[src/rtl/astropix3_readout_frame_assembler.sv]
// Astropix3 readout frame assembler: strips idle filler from the MISO byte stream,
// aligns on headers and exposes only fully received frames through a staging FIFO.
module astropix3_readout_frame_assembler #(
  parameter int PAYLOAD_BYTES = 4,
  parameter int FIFO_AW       = 4
) (
  input  logic        clk,
  input  logic        resn,
  input  logic        in_valid,
  input  logic [7:0]  in_data,
  input  logic        stat_clear,
  output logic        out_valid,
  input  logic        out_ready,
  output logic [7:0]  out_data,
  output logic        out_first,
  output logic        out_last,
  output logic [15:0] stat_frames,
  output logic [15:0] stat_drops,
  output logic [15:0] stat_sync_err,
  output logic [1:0]  dbg_state
);

  // Handshake: a byte leaves on every rising edge where out_valid && out_ready;
  // out_data/out_first/out_last hold steady while out_valid && !out_ready.
  // The input side has no backpressure: in_valid alone means a byte is present.

  localparam int DEPTH = 1 << FIFO_AW;
  localparam int PW    = FIFO_AW + 1;
  localparam logic [PW-1:0] PTR_ONE  = PW'(1);
  localparam logic [PW-1:0] PTR_FULL = PW'(DEPTH);
  localparam logic [3:0]    PB       = 4'(PAYLOAD_BYTES);

  typedef enum logic [1:0] {
    ST_HUNT    = 2'd0,
    ST_PAYLOAD = 2'd1,
    ST_DISCARD = 2'd2
  } state_e;

  state_e          state_q, state_d;
  logic [3:0]      rem_q, rem_d;
  logic [PW-1:0]   wr_ptr_q, wr_ptr_d;
  logic [PW-1:0]   commit_ptr_q, commit_ptr_d;
  logic [PW-1:0]   rd_ptr_q, rd_ptr_d;
  logic [9:0]      rd_word_q, rd_word_d;
  logic [15:0]     frames_q, frames_d;
  logic [15:0]     drops_q, drops_d;
  logic [15:0]     sync_err_q, sync_err_d;
  logic [9:0]      mem_q [DEPTH];

  logic            wr_en;
  logic [9:0]      wr_word;
  logic            inc_frames, inc_drops, inc_sync;
  logic            full, pop, is_idle, is_header;
  logic [FIFO_AW-1:0] rd_addr;

  assign is_idle   = (in_data == 8'hBC) || (in_data == 8'hFF);
  assign is_header = (in_data[7:5] == 3'b001);
  // Full uses registered pointers only, so a same-cycle pop cannot make room.
  assign full      = ((wr_ptr_q - rd_ptr_q) == PTR_FULL);
  assign out_valid = (commit_ptr_q != rd_ptr_q);
  assign pop       = out_valid && out_ready;

  always_comb begin
    state_d      = state_q;
    rem_d        = rem_q;
    wr_ptr_d     = wr_ptr_q;
    commit_ptr_d = commit_ptr_q;
    wr_en        = 1'b0;
    wr_word      = '0;
    inc_frames   = 1'b0;
    inc_drops    = 1'b0;
    inc_sync     = 1'b0;
    if (in_valid) begin
      case (state_q)
        ST_HUNT: begin
          if (!is_idle) begin
            if (is_header) begin
              rem_d = PB;
              if (full) begin
                inc_drops = 1'b1;
                wr_ptr_d  = commit_ptr_q;
                state_d   = ST_DISCARD;
              end else begin
                wr_en    = 1'b1;
                wr_word  = {1'b1, 1'b0, in_data};
                wr_ptr_d = wr_ptr_q + PTR_ONE;
                state_d  = ST_PAYLOAD;
              end
            end else begin
              inc_sync = 1'b1;
            end
          end
        end
        ST_PAYLOAD: begin
          rem_d = rem_q - 4'd1;
          if (full) begin
            // Rewind drops the partial frame; remaining bytes are skipped in DISCARD.
            inc_drops = 1'b1;
            wr_ptr_d  = commit_ptr_q;
            state_d   = (rem_q == 4'd1) ? ST_HUNT : ST_DISCARD;
          end else begin
            wr_en    = 1'b1;
            wr_word  = {1'b0, (rem_q == 4'd1), in_data};
            wr_ptr_d = wr_ptr_q + PTR_ONE;
            if (rem_q == 4'd1) begin
              commit_ptr_d = wr_ptr_q + PTR_ONE;
              inc_frames   = 1'b1;
              state_d      = ST_HUNT;
            end
          end
        end
        ST_DISCARD: begin
          rem_d = rem_q - 4'd1;
          if (rem_q == 4'd1) state_d = ST_HUNT;
        end
        default: state_d = ST_HUNT;
      endcase
    end
  end

  // Registered read port prefetches the entry at the next read pointer; the bypass
  // covers a write landing on that slot in the same cycle.
  always_comb begin
    rd_ptr_d  = rd_ptr_q + (pop ? PTR_ONE : '0);
    rd_addr   = rd_ptr_d[FIFO_AW-1:0];
    rd_word_d = (wr_en && (wr_ptr_q[FIFO_AW-1:0] == rd_addr)) ? wr_word : mem_q[rd_addr];
  end

  always_comb begin
    frames_d   = stat_clear ? 16'd0 : frames_q + {15'd0, inc_frames};
    drops_d    = stat_clear ? 16'd0 :
                 (inc_drops && drops_q != 16'hFFFF) ? drops_q + 16'd1 : drops_q;
    sync_err_d = stat_clear ? 16'd0 :
                 (inc_sync && sync_err_q != 16'hFFFF) ? sync_err_q + 16'd1 : sync_err_q;
  end

  always_ff @(posedge clk) begin
    if (wr_en) mem_q[wr_ptr_q[FIFO_AW-1:0]] <= wr_word;
  end

  always_ff @(posedge clk or negedge resn) begin
    if (!resn) begin
      state_q      <= ST_HUNT;
      rem_q        <= '0;
      wr_ptr_q     <= '0;
      commit_ptr_q <= '0;
      rd_ptr_q     <= '0;
      rd_word_q    <= '0;
      frames_q     <= '0;
      drops_q      <= '0;
      sync_err_q   <= '0;
    end else begin
      state_q      <= state_d;
      rem_q        <= rem_d;
      wr_ptr_q     <= wr_ptr_d;
      commit_ptr_q <= commit_ptr_d;
      rd_ptr_q     <= rd_ptr_d;
      rd_word_q    <= rd_word_d;
      frames_q     <= frames_d;
      drops_q      <= drops_d;
      sync_err_q   <= sync_err_d;
    end
  end

  assign out_first     = rd_word_q[9];
  assign out_last      = rd_word_q[8];
  assign out_data      = rd_word_q[7:0];
  assign stat_frames   = frames_q;
  assign stat_drops    = drops_q;
  assign stat_sync_err = sync_err_q;
  assign dbg_state     = state_q;

endmodule
[config.mk]
export PLATFORM = ihp-sg13g2
export DESIGN_NAME = astropix3_readout_frame_assembler
export DESIGN_NICKNAME = d
export VERILOG_FILES = /design/src/rtl/astropix3_readout_frame_assembler.sv
export SDC_FILE = /design/constraint.sdc
export NUM_CORES = 1
export LEC_CHECK = 0
export ABC_CLOCK_PERIOD_IN_PS = 4300
export BUFFER_PORTS_ARGS = -buffer_cell sg13g2_buf_2
export CAP_MARGIN = 20
export CORE_AREA = 25 25 285 288
export CTS_CLUSTER_SIZE = 7
export DETAILED_ROUTE_END_ITERATION = 8
export DIE_AREA = 0 0 310 313
export GPL_ROUTABILITY_DRIVEN = 1
export GPL_TIMING_DRIVEN = 0
export RECOVER_POWER = 100
export SLEW_MARGIN = 0
export SYNTH_ARGS = -nofsm -noshare
export SYNTH_HDL_FRONTEND = slang
export SYNTH_SLANG_ARGS = --single-unit
[constraint.sdc]
create_clock -name clk -period 4.3 [get_ports clk]
set_input_delay 0.43 -clock clk [delete_from_list [all_inputs] [get_ports clk]]
set_output_delay 0.43 -clock clk [all_outputs]
set_load 0.01 [all_outputs]
**Word level (Yosys, flattened, before mapping)**

Memories as Yosys holds them, arrays and structs flattened. A register that Yosys moved wholly into a read port is not among the register bits.
Index checks and enable logic that the tools add are counted.

- Output and inout bits: 61
- Memories: 1
- Word-level logic and storage cells: 90
- Bits in registers: 69
- Input port bits: 13
- Bits in writable memories: 160

Memories:

| name | words | bits a word | rd ports | clocked after memory_dff | wr ports | RTL line | source |
|---|---|---|---|---|---|---|---|
| mem_q | 16 | 10 | 1 | 1 | 1 | 48 | `logic [9:0] mem_q [DEPTH];` |

- Reductions and logical operators: 15
- Bitwise operators: 1
- $add $sub $neg: 7
- Eq/ne operators: 12
- Multiplexer cells: 46

Operators by type and width:

| cell | number |
|---|---|
| $mux W16 | 5 |
| $mux W10 | 4 |
| $add A16 B1 Y16 const B | 2 |
| $ne A16 B16 Y1 const B | 2 |
| $pmux W10 S2 | 1 |
| $mux W1 | 19 |
| $add A16 B1 Y16 | 1 |
| $eq A8 B8 Y1 const B | 2 |
| $mux W5 | 3 |
| $mux W2 | 6 |
| $reduce_and A4 Y1 | 3 |
| $pmux W5 S2 | 1 |
| $mux W9 | 1 |
| $mux W4 | 2 |
| $pmux W4 S2 | 1 |
| $reduce_bool A2 Y1 | 4 |
| $pmux W2 S3 | 1 |
| $add A5 B1 Y5 | 1 |
| $add A5 B1 Y5 const B | 1 |
| $eq A5 B5 Y1 const B | 1 |
| $ne A5 B5 Y1 | 1 |
| $sub A5 B5 Y5 | 1 |
| $eq A4 B1 Y1 const B | 1 |
| $ne A2 B2 Y1 const B | 2 |
| 12 further kinds | 15 |

**Logic depth before layout (Yosys ltp)**

Gate-level depths: netlist (run 1).

- Depth after elaboration: 10
- Gate-level depth with buffers: 12
- Gate-level depth less buffers: 8

**Worst setup path after synthesis (run 1)**

Ideal clock, no wire load.

- Path kind: in2reg
- Start point: in in_valid
- End point: reg frames_q[15], in the netlist stat_frames[15]
- Data arrival time: 1523 ps
- Buffers on the path: 2
- Data required time: 4177 ps
- Stages: 10
- Setup time: 123 ps
- Path slack: 2654 ps
- Cells stage by stage: buf_2 > nor2b_1 > nand2_1 > a21oi_2 > and4_1 > buf_1 > and3_1 > nand3_1 > xor2_1 > nor2_1

- Longest elaborated chain between the ends: 3

RTL lines:

| item | RTL line | source |
|---|---|---|
| from (decl) | 9 | `input logic in_valid,` |
| $mux W1 | 73 | `if (in_valid) begin` |
| $add A16 B1 Y16 | 130 | `frames_d = stat_clear ? 16'd0 : frames_q + {15'd0, inc_frames};` |
| $mux W16 | 130 |  |
| net frames_d[15] | 45 | `logic [15:0] frames_q, frames_d;` |
| to (signal assigned) | 159 | `frames_q <= frames_d;` |
| to (decl) | 45 |  |

The timed path passes the listed nets, and every way through them passes these cells.
A chain may end at the register's enable or synchronous reset.

==> results.py, run 1 <==
metrics = {
    "route": {
        "vias_per_cell": 6.11,
        "dr.pass1.iters": 4,
        "wl_um": 42700,
        "antenna_left": 0,
        "dr.first_iter.drc_count": 464,
        "drcViolationCount": 0,
        "vias": 8190,
        "wire_per_inst_um": 31.9,
    },
    "layout": {
        "nNetsFinal": 1348,
        "layout_commonest_cell": "dfrbpq_1",
        "area_growth_pct": 19.5,
        "antennaDiodeCount": 0,
        "fill_cells": 4167,
        "final_cell_mix": "239 x dfrbpq_1, 201 x buf_1, 160 x nand2_1, 160 x tiehi, 117 x o21ai_1",
        "layout-drive-gt1-share_pct": 5.52,
    },
    "worst_setup_path": {
        "cp_common_cell": "buf_1",
        "crit_path_start_kind": "register",
        "crit_slowest_cell": "nor4_1",
        "crit_path_max_incr_delay_ps": 380,
        "required_ps": 4470,
        "critPathKind": "reg2reg",
        "arrival_ps": 2940,
        "crit_buf_inv": 8,
        "crit_path_end_kind": "register",
        "path_max_fanout": 8,
        "cp_cell_sequence": "buf_1, buf_1, xor2_1, nor4_1, nand2_2, buf_1, buf_1, and2_1, buf_1, buf_1, nand4_1, buf_1, buf_1, mux2_1",
        "path_delay_family": "buffers and inverters",
    },
    "min_path": {
        "min_path_type": "reg2reg",
    },
    "placed_design": {
        "gp_congestion": 0.494,
        "post-dp-hpwl_um": 32700,
        "io_buffers": 66,
    },
    "sta": {
        "fin_skew_ps": 8.50,
        "fmax_mhz": 361,
        "finalSetupTns_ps": 0,
        "tightestPinTransition_ps": 568,
        "period_share_pct": 64.4,
        "post-route-min-period_ps": 2770,
        "timing.slew.headroom_pct": 77.3,
        "rsz0062_at_grt": "no",
        "drv_fanout": 0,
        "hold_ws_ps": 281,
        "slew_viol_final": 0,
        "hold_viol": 0,
        "setup_viol_count_final": 0,
    },
    "floorplan": {
        "ios": 74,
        "nWellTaps": 0,
        "die_y_um": 313,
        "die_w_um": 310,
        "initial_core_util_pct": 30.8,
        "row_count": 69,
        "core_mm2": 0.0676,
        "die_area_mm2": 0.0970,
    },
    "clock_tree": {
        "insertion_delay_ps": 300,
        "cts_tree": "built",
        "postCtsSetupBuffers": 0,
        "clock-sinks": 239,
        "cts_resized": 0,
        "holdBufCountCts": 0,
        "root_buffer": "buf_8",
        "htree_levels": 3,
        "numCtsBuffers": 44,
        "clock_path_buffers": 3,
        "clk_pin_slew_ps": 20,
    },
    "logic_synthesis": {
        "ys_warn_count": 1,
        "synthCells": 992,
        "yosysSeqAreaShare_pct": 56.3,
        "synth_area_per_cell_um2": 21.0,
        "synthFlopType": "dfrbpq_1",
        "syn_area_mm2": 0.0208,
        "synth-seq-cells": 239,
        "synth.distinct_cells": 36,
    },
    "grt": {
        "grt_usage_pct": 5.72,
        "grt_pass1_wl_um": 64200,
        "grt_pass1_vias": 8505,
        "antenna_found_initial": 0,
        "grt_max_degree": 9,
        "gr-total-overflow": 0,
    },
    "pwr": {
        "switching_share_pct": 20.2,
        "power_frac_comb_pct": 23.4,
        "power.switching_mw": 1.54,
        "power_density_mw_per_mm2": 307,
        "pwr-share-seq_pct": 47.1,
        "total_power_mw": 7.62,
        "internal_power_mw": 6.08,
        "p_leak_nw": 2820,
        "peakVddDrop_mv": 6.39,
        "power.share.clock_pct": 29.4,
    },
    "status": {
        "status": "finished clean",
    },
    "run": {
        "maxCapViolCount": 0,
    },
}
## power groups by stage
stage                     logic (mW)  registers [mW]  clock network, mW
after floorplan                 1.44            3.58                  0
after global placement          1.74            3.62                  0
after detailed placement        1.82            3.62                  0
after CTS                       1.83            3.60               2.26
after global routing            1.89            3.62               2.34
final                           1.79            3.59               2.24
## flip-flops by register name, indices dropped and copies added, names as in the netlist
name and cells:
rd_ptr_q 5, commit_ptr_q 5, rd_word_q 10, stat_frames 16, dbg_state 2, rem_q 4
wr_ptr_q 5, stat_sync_err 16, stat_drops 16, mem_q 160
## metrics by stage
stage | util [%] | worst slack, ps | instance area, µm² | std cells
detailed placement | 34.1 | 1730 | 23100 | 1289
floorplan | - | 2650 | 21900 | 1151
CTS | 37.2 | 1720 | 25100 | 1340
global route | 36.8 | 1260 | 24900 | 1340
finish | 36.8 | 1530 | 24900 | 1340
global placement | 33.3 | 2180 | 22500 | 1217
## worst paths after layout
kind / startpoint / to / slack (ps) / cells after the start
worst max-delay path: wr_ptr_q[1]$_DFFE_PN0P_ / rd_word_q[5]$_DFF_PN0_ / 1530 / 14
worst max register to register: wr_ptr_q[1]$_DFFE_PN0P_ / rd_word_q[5]$_DFF_PN0_ / 1530 / 14
max in group asynchronous: resn / stat_drops[11]$_DFFE_PN0P_ / 2930 / 6
min in group asynchronous: resn / stat_sync_err[9]$_DFFE_PN0P_ / 620 / 3
worst min register to register: mem_q[15][6]$_DFFE_PP_ / mem_q[15][6]$_DFFE_PP_ / 280 / 2
worst min-delay path: mem_q[15][6]$_DFFE_PP_ / mem_q[15][6]$_DFFE_PP_ / 280 / 2
## synthesized netlist by cell type, types with 6 or more instances
master | n | share of area, %
buf_4 | 6 | 0.42
o21ai_1 | 117 | 5.1
nand3_1 | 21 | 0.92
nor3_1 | 8 | 0.35
nand4_1 | 13 | 0.68
a21oi_1 | 15 | 0.65
mux2_1 | 72 | 6.3
buf_8 | 7 | 0.79
buf_2 | 26 | 1.1
dfrbpq_1 | 239 | 56
inv_1 | 21 | 0.55
xor2_1 | 43 | 3.0
nor2b_1 | 7 | 0.31
and2_1 | 10 | 0.44
mux4_1 | 50 | 9.2
nand2_2 | 9 | 0.47
nor2_1 | 68 | 2.4
xnor2_1 | 22 | 1.5
nand2_1 | 152 | 5.3
buf_1 | 44 | 1.5
## kinds of logic after synthesis
| group | share of synthesized area [%] |
|---|---|
| buffers and inverters | 4.43 |
| flip-flops | 56.3 |
| AO/OA/AOI/OAI | 6.50 |
| other | 0.0349 |
| AND/OR/NAND/NOR | 12.7 |
| XOR/XNOR | 4.54 |
| multiplexers | 15.4 |
## area by class of cell
class | instances | area, µm² | share of cell area, %
Buffer | 83 | 720 | 2.90
Clock buffer | 50 | 2070 | 8.34
Clock inverter | 1 | 5.44 | 0.0219
Inverter | 21 | 114 | 0.460
Multi-Input combinational cell | 648 | 8060 | 32.4
Sequential cell | 239 | 11700 | 47.1
Tie cell | 160 | 1160 | 4.67
Timing Repair Buffer | 138 | 1010 | 4.07
## layer usage
layer | global-route usage (%) | vias up | routed length (µm)
Metal5 | 0 | - | 85
Metal4 | 0.0920 | 4 | 1430
Metal3 | 9.57 | 146 | 19800
Metal2 | 13.6 | 3849 | 21400
Metal1 | - | 4191 | -
## worst register-to-register path, delay by kind of cell, from the launching register on
kind | cells | stage delay (ps)
simple gates | 4 | 710
xor+xnor | 1 | 100
buf+inv | 8 | 1390
mux | 1 | 270
flops | 1 | 170
Power figures use the tool's default switching activity.
==> run 2: changes to the inputs <==
--- a/config.mk
+++ b/config.mk
@@ -5,7 +5,7 @@
 export SDC_FILE = /design/constraint.sdc
 export NUM_CORES = 1
 export LEC_CHECK = 0
-export ABC_CLOCK_PERIOD_IN_PS = 4300
+export ABC_CLOCK_PERIOD_IN_PS = 2600
 export BUFFER_PORTS_ARGS = -buffer_cell sg13g2_buf_2
 export CAP_MARGIN = 20
 export CORE_AREA = 25 25 285 288
==> constraint.sdc (replaced) <==
create_clock -name clk -period 2.6 [get_ports clk]
set_input_delay 0.26 -clock clk [delete_from_list [all_inputs] [get_ports clk]]
set_output_delay 0.26 -clock clk [all_outputs]
set_load 0.01 [all_outputs]
==> results.py, run 2 (synthesis gave the netlist of run 1 again) <==
metrics = {
    "status": {
        "status": "finished clean",
    },
    "clock_tree": {
        "postCtsSetupBuffers": 0,
        "htree_levels": 3,
        "clk_pin_slew_ps": 20,
        "numCtsBuffers": 44,
        "cts_tree": "built",
        "holdBufCountCts": 0,
        "clock-sinks": 239,
        "clock_path_buffers": 3,
        "root_buffer": "buf_8",
        "insertion_delay_ps": 300,
    },
    "sta": {
        "fin_skew_ps": 7.24,
        "slew_viol_final": 0,
        "drv_fanout": 0,
        "setup_viol_count_final": 0,
        "post-route-min-period_ps": 2400,
        "hold_viol": 0,
        "finalSetupTns_ps": 0,
        "tightestPinTransition_ps": 567,
        "rsz0062_at_grt": "no",
        "fmax_mhz": 417,
        "timing.slew.headroom_pct": 77.4,
        "period_share_pct": 92.2,
    },
    "pwr": {
        "p_leak_nw": 2810,
        "power_density_mw_per_mm2": 507,
        "total_power_mw": 12.7,
        "peakVddDrop_mv": 10.8,
    },
    "route": {
        "drcViolationCount": 0,
        "dr.pass1.iters": 5,
        "wl_um": 42600,
        "vias_per_cell": 6.12,
        "metal4_wirelength_um": 1010,
        "wl_metal3_um": 19900,
        "routed.top_layer": "Metal4",
        "wl_metal2_um": 21800,
        "vias": 8206,
        "wire_per_inst_um": 31.8,
        "antenna_left": 0,
        "dr.first_iter.drc_count": 464,
    },
    "floorplan": {
        "initial_core_util_pct": 30.8,
        "row_count": 69,
        "core_mm2": 0.0676,
        "die_y_um": 313,
        "ios": 74,
        "die_area_mm2": 0.0970,
        "die_w_um": 310,
        "nWellTaps": 0,
    },
    "run": {
        "maxCapViolCount": 0,
    },
    "layout": {
        "utilization_pct": 36.9,
        "area_growth_pct": 20.0,
        "ff_latch_area_mm2": 0.0117,
        "nNetsFinal": 1348,
        "largest_reg_flops": 160,
        "final_cell_mix": "239 x dfrbpq_1, 194 x buf_1, 160 x tiehi",
        "fill_cells": 4150,
        "antennaDiodeCount": 0,
        "fin_area_mm2": 0.0250,
        "multi_input_area_mm2": 0.00811,
        "layout_commonest_cell": "dfrbpq_1",
        "layout-drive-gt1-share_pct": 6.72,
    },
    "min_path": {
        "hold_end": "rem_q[1]$_DFFE_PN0P_",
        "min_path_type": "in2reg",
        "worstHoldPathCells": 2,
        "hp-start": "in_valid",
    },
    "grt": {
        "antenna_found_initial": 0,
        "grt_pass1_vias": 8505,
        "grt_pass1_wl_um": 64200,
        "gr-total-overflow": 0,
        "grt_usage_pct": 5.72,
        "grt_max_degree": 9,
    },
    "worst_setup_path": {
        "rr_endpoint": "rd_word_q[0]$_DFF_PN0_",
        "arrival_ps": 2580,
        "r2r_slack_ps": 200,
        "crit_path_end_kind": "register",
        "critPathKind": "reg2reg",
        "path_max_fanout": 8,
        "required_ps": 2780,
        "worstRegToRegCells": 12,
        "r2r_start": "rd_ptr_q[2]$_DFF_PN0_",
        "crit_path_start_kind": "register",
    },
    "placed_design": {
        "post-dp-hpwl_um": 32700,
        "gp_congestion": 0.494,
        "io_buffers": 66,
        "place_area_mm2": 0.0231,
    },
}
run 2: changes by cell type in the layout (fill, tap and decap cells not counted):
cell     change
buf_1        -7
nand2_1      -5
nand2_2      +5
buf_2        +4
buf_8        +3
nor3_1       -3
nor3_2       +3
nor4_1       -1
nor4_2       +1
run 2: worst max-delay path, stage by stage (launching register included):
cell and delay, ps:
dfrbpq_1 180, buf_8 80, xor2_1 110, nor3_2 170, a21oi_1 130, xnor2_1 110
buf_1 130, inv_1 120, buf_8 110, buf_1 420, mux4_1 370, mux4_1 210
mux2_1 120
run 2: cell type report:
| cell class | instances | share of cell area, % |
|---|---|---|
| flip-flops and latches | 239 | 46.9 |
| multi-input cells | 648 | 32.5 |
| clock buffers | 50 | 8.30 |
| tie cells | 160 | 4.65 |
| repair buffers | 138 | 4.06 |
| plain buffers | 83 | 3.10 |
| inverters | 21 | 0.458 |
| clock inverters | 1 | 0.0218 |
run 2: power by group:
group / total [mW] / switching [mW] / internal (mW)
clock: 3.71 / 1.17 / 2.53
sequential: 5.95 / 0.201 / 5.74
combinational: 3.01 / 1.20 / 1.80
run 2: metal layers:
layer   global-route usage (%)  vias to the layer above
Metal1                       -                     4187
Metal2                    13.6                     3884
Metal3                    9.57                      135
Metal4                  0.0920                        0
Metal5                       0                        -
run 2: how the worst max path moves through the flow:
| stage | start | to | slack, ps | cells past startpoint |
|---|---|---|---|---|
| after CTS | wr_ptr_q[1]$_DFFE_PN0P_ | rd_word_q[5]$_DFF_PN0_ | 20 | 14 |
| after global routing | wr_ptr_q[1]$_DFFE_PN0P_ | rd_word_q[5]$_DFF_PN0_ | 30 | 14 |
| final | rd_ptr_q[2]$_DFF_PN0_ | rd_word_q[0]$_DFF_PN0_ | 200 | 12 |
| after floorplan | rd_ptr_q[2]$_DFF_PN0_ | rd_word_q[0]$_DFF_PN0_ | 960 | 10 |
| after global placement | rd_ptr_q[2]$_DFF_PN0_ | rd_word_q[9]$_DFF_PN0_ | 590 | 10 |
| after detailed placement | wr_ptr_q[1]$_DFFE_PN0P_ | rd_word_q[5]$_DFF_PN0_ | 30 | 14 |
run 2: metrics by stage:
| step | hold WS, ps | std cells | setup slack [ps] |
|---|---|---|---|
| floorplan | 262 | 1151 | 961 |
| global placement | 271 | 1217 | 592 |
| detailed placement | 277 | 1289 | 33.7 |
| CTS | 96.8 | 1340 | 18.7 |
| global route | 102 | 1340 | 27.9 |
| finish | 118 | 1340 | 203 |
run 2: what timing repair did:
item                                    4_1_cts  5_1_grt
gates resized for setup                       0        2
endpoints found under the setup margin        0       15
hold endpoints to repair                      0        0
==> run 3: changes to the inputs <==
--- a/config.mk
+++ b/config.mk
@@ -8,10 +8,10 @@
 export ABC_CLOCK_PERIOD_IN_PS = 2600
 export BUFFER_PORTS_ARGS = -buffer_cell sg13g2_buf_2
 export CAP_MARGIN = 20
-export CORE_AREA = 25 25 285 288
+export CORE_AREA = 25 25 254 257
 export CTS_CLUSTER_SIZE = 7
 export DETAILED_ROUTE_END_ITERATION = 8
-export DIE_AREA = 0 0 310 313
+export DIE_AREA = 0 0 279 282
 export GPL_ROUTABILITY_DRIVEN = 1
 export GPL_TIMING_DRIVEN = 0
 export RECOVER_POWER = 100
==> results.py, run 3 (synthesis gave the netlist of run 1 again) <==
metrics = {
    "sta": {
        "hold_ws_ps": 190,
        "post-route-min-period_ps": 2410,
        "tightestPinTransition_ps": 535,
        "hold_viol": 0,
        "setup_viol_count_final": 0,
        "slew_viol_final": 0,
        "rsz0062_at_grt": "no",
        "period_share_pct": 92.9,
        "fmax_mhz": 414,
        "timing.slew.headroom_pct": 78.7,
        "drv_fanout": 0,
        "fin_skew_ps": 5.04,
        "finalSetupTns_ps": 0,
    },
    "clock_tree": {
        "cts_resized": 0,
        "insertion_delay_ps": 310,
        "cts_tree": "built",
        "holdBufCountCts": 0,
        "clock-sinks": 239,
        "postCtsSetupBuffers": 0,
        "root_buffer": "buf_8",
        "htree_levels": 3,
        "clk_pin_slew_ps": 20,
        "numCtsBuffers": 44,
        "clock_path_buffers": 3,
    },
    "route": {
        "dr.pass1.iters": 4,
        "dr.first_iter.drc_count": 372,
        "vias_per_cell": 5.97,
        "vias": 7990,
        "wl_metal3_um": 19600,
        "metal4_wirelength_um": 871,
        "wl_um": 41700,
        "wire_per_inst_um": 31.2,
        "drcViolationCount": 0,
        "wl_metal2_um": 21300,
        "antenna_left": 0,
    },
    "floorplan": {
        "die_y_um": 282,
        "die_w_um": 279,
        "die_area_mm2": 0.0787,
        "nWellTaps": 0,
        "core_mm2": 0.0518,
        "ios": 74,
        "row_count": 60,
        "initial_core_util_pct": 40.1,
    },
    "run": {
        "maxCapViolCount": 0,
    },
    "grt": {
        "grt_pass1_vias": 8319,
        "gr-total-overflow": 0,
        "antenna_found_initial": 0,
        "grt_max_degree": 9,
        "grt_pass1_wl_um": 61900,
        "grt_usage_pct": 6.89,
    },
    "worst_setup_path": {
        "arrival_ps": 2600,
        "cp_cell_sequence": "buf_8, xor2_1, nor3_1, a21oi_1, xnor2_1, buf_2, inv_1, buf_8, buf_1, mux4_1, mux4_1, mux2_1",
        "crit_path_end_kind": "register",
        "crit_slowest_cell": "buf_1",
        "required_ps": 2780,
        "crit_path_start_kind": "register",
        "path_max_fanout": 8,
        "crit_path_max_incr_delay_ps": 390,
        "critPathKind": "reg2reg",
    },
    "layout": {
        "final_cell_mix": "239 x dfrbpq_1, 192 x buf_1, 160 x tiehi",
        "final_cells": 1338,
        "largest_reg_flops": 160,
        "layout-drive-gt1-share_pct": 6.65,
        "nNetsFinal": 1346,
        "area_growth_pct": 19.9,
        "layout_commonest_cell": "dfrbpq_1",
        "antennaDiodeCount": 0,
        "fin_area_mm2": 0.0249,
    },
    "pwr": {
        "power_density_mw_per_mm2": 507,
        "peakVddDrop_mv": 6.47,
        "total_power_mw": 12.6,
        "p_leak_nw": 1830,
    },
    "status": {
        "status": "finished clean",
    },
    "placed_design": {
        "gp_congestion": 0.512,
        "place_area_mm2": 0.0231,
        "post-dp-hpwl_um": 31800,
        "io_buffers": 66,
        "placedCellCount": 1287,
    },
    "min_path": {
        "min_path_type": "in2reg",
    },
}
## run 3: cell count changes in the layout (fill, tap and decap cells not counted), sizes merged
| cell | before | now |
|---|---|---|
| buf | 271 | 269 |
## run 3: critical path, delay by kind of cell, from the launching register on
kind                   cells  cell delay [ps]
XOR/XNOR                   2              220
buffers and inverters      5              800
AND/OR/NAND/NOR            1              210
flip-flops                 1              180
multiplexers               3              720
AO/OA/AOI/OAI              1              160
## run 3: worst paths after layout
path	cells past startpoint	slack, ps	from	endpoint
min in group asynchronous	2	430	resn	rd_word_q[4]$_DFF_PN0_
max in group asynchronous	6	1200	resn	wr_ptr_q[0]$_DFFE_PN0P_
worst min register to register	2	280	mem_q[5][9]$_DFFE_PP_	mem_q[5][9]$_DFFE_PP_
worst max-delay path	12	190	rd_ptr_q[2]$_DFF_PN0_	rd_word_q[0]$_DFF_PN0_
worst min-delay path	4	190	in_valid	rem_q[3]$_DFFE_PN0P_
worst max register to register	12	190	rd_ptr_q[2]$_DFF_PN0_	rd_word_q[0]$_DFF_PN0_
## run 3: area by class of cell
| cell class | count | area (µm²) |
|---|---|---|
| sequential | 239 | 11700 |
| inverter | 21 | 114 |
| fill | 2914 | 26900 |
| tie | 160 | 1160 |
| multi-input combinational | 648 | 8100 |
| timing repair buffer | 136 | 998 |
| buffer | 83 | 760 |
| clock inverter | 1 | 5.44 |
| clock buffer | 50 | 2070 |
## run 3: metal layers
layer,up-vias,GRT usage [%],part of all wire (%)
Metal5,-,0,0
Metal4,0,0.0484,2.1
Metal3,105,11.6,47
Metal2,3689,16.3,51
Metal1,4196,-,-
## run 3: report_power, final
group | internal (mW) | total (mW) | switching [mW]
Combinational | 1.80 | 2.98 | 1.18
Sequential | 5.74 | 5.94 | 0.195
Clock | 2.53 | 3.71 | 1.18
## run 3: metrics by stage
stage               util [%]  setup slack (ps)
floorplan                  -               961
global placement        43.5               613
detailed placement      44.5              59.4
CTS                     48.5              26.7
global route            48.1              18.9
finish                  48.1               185
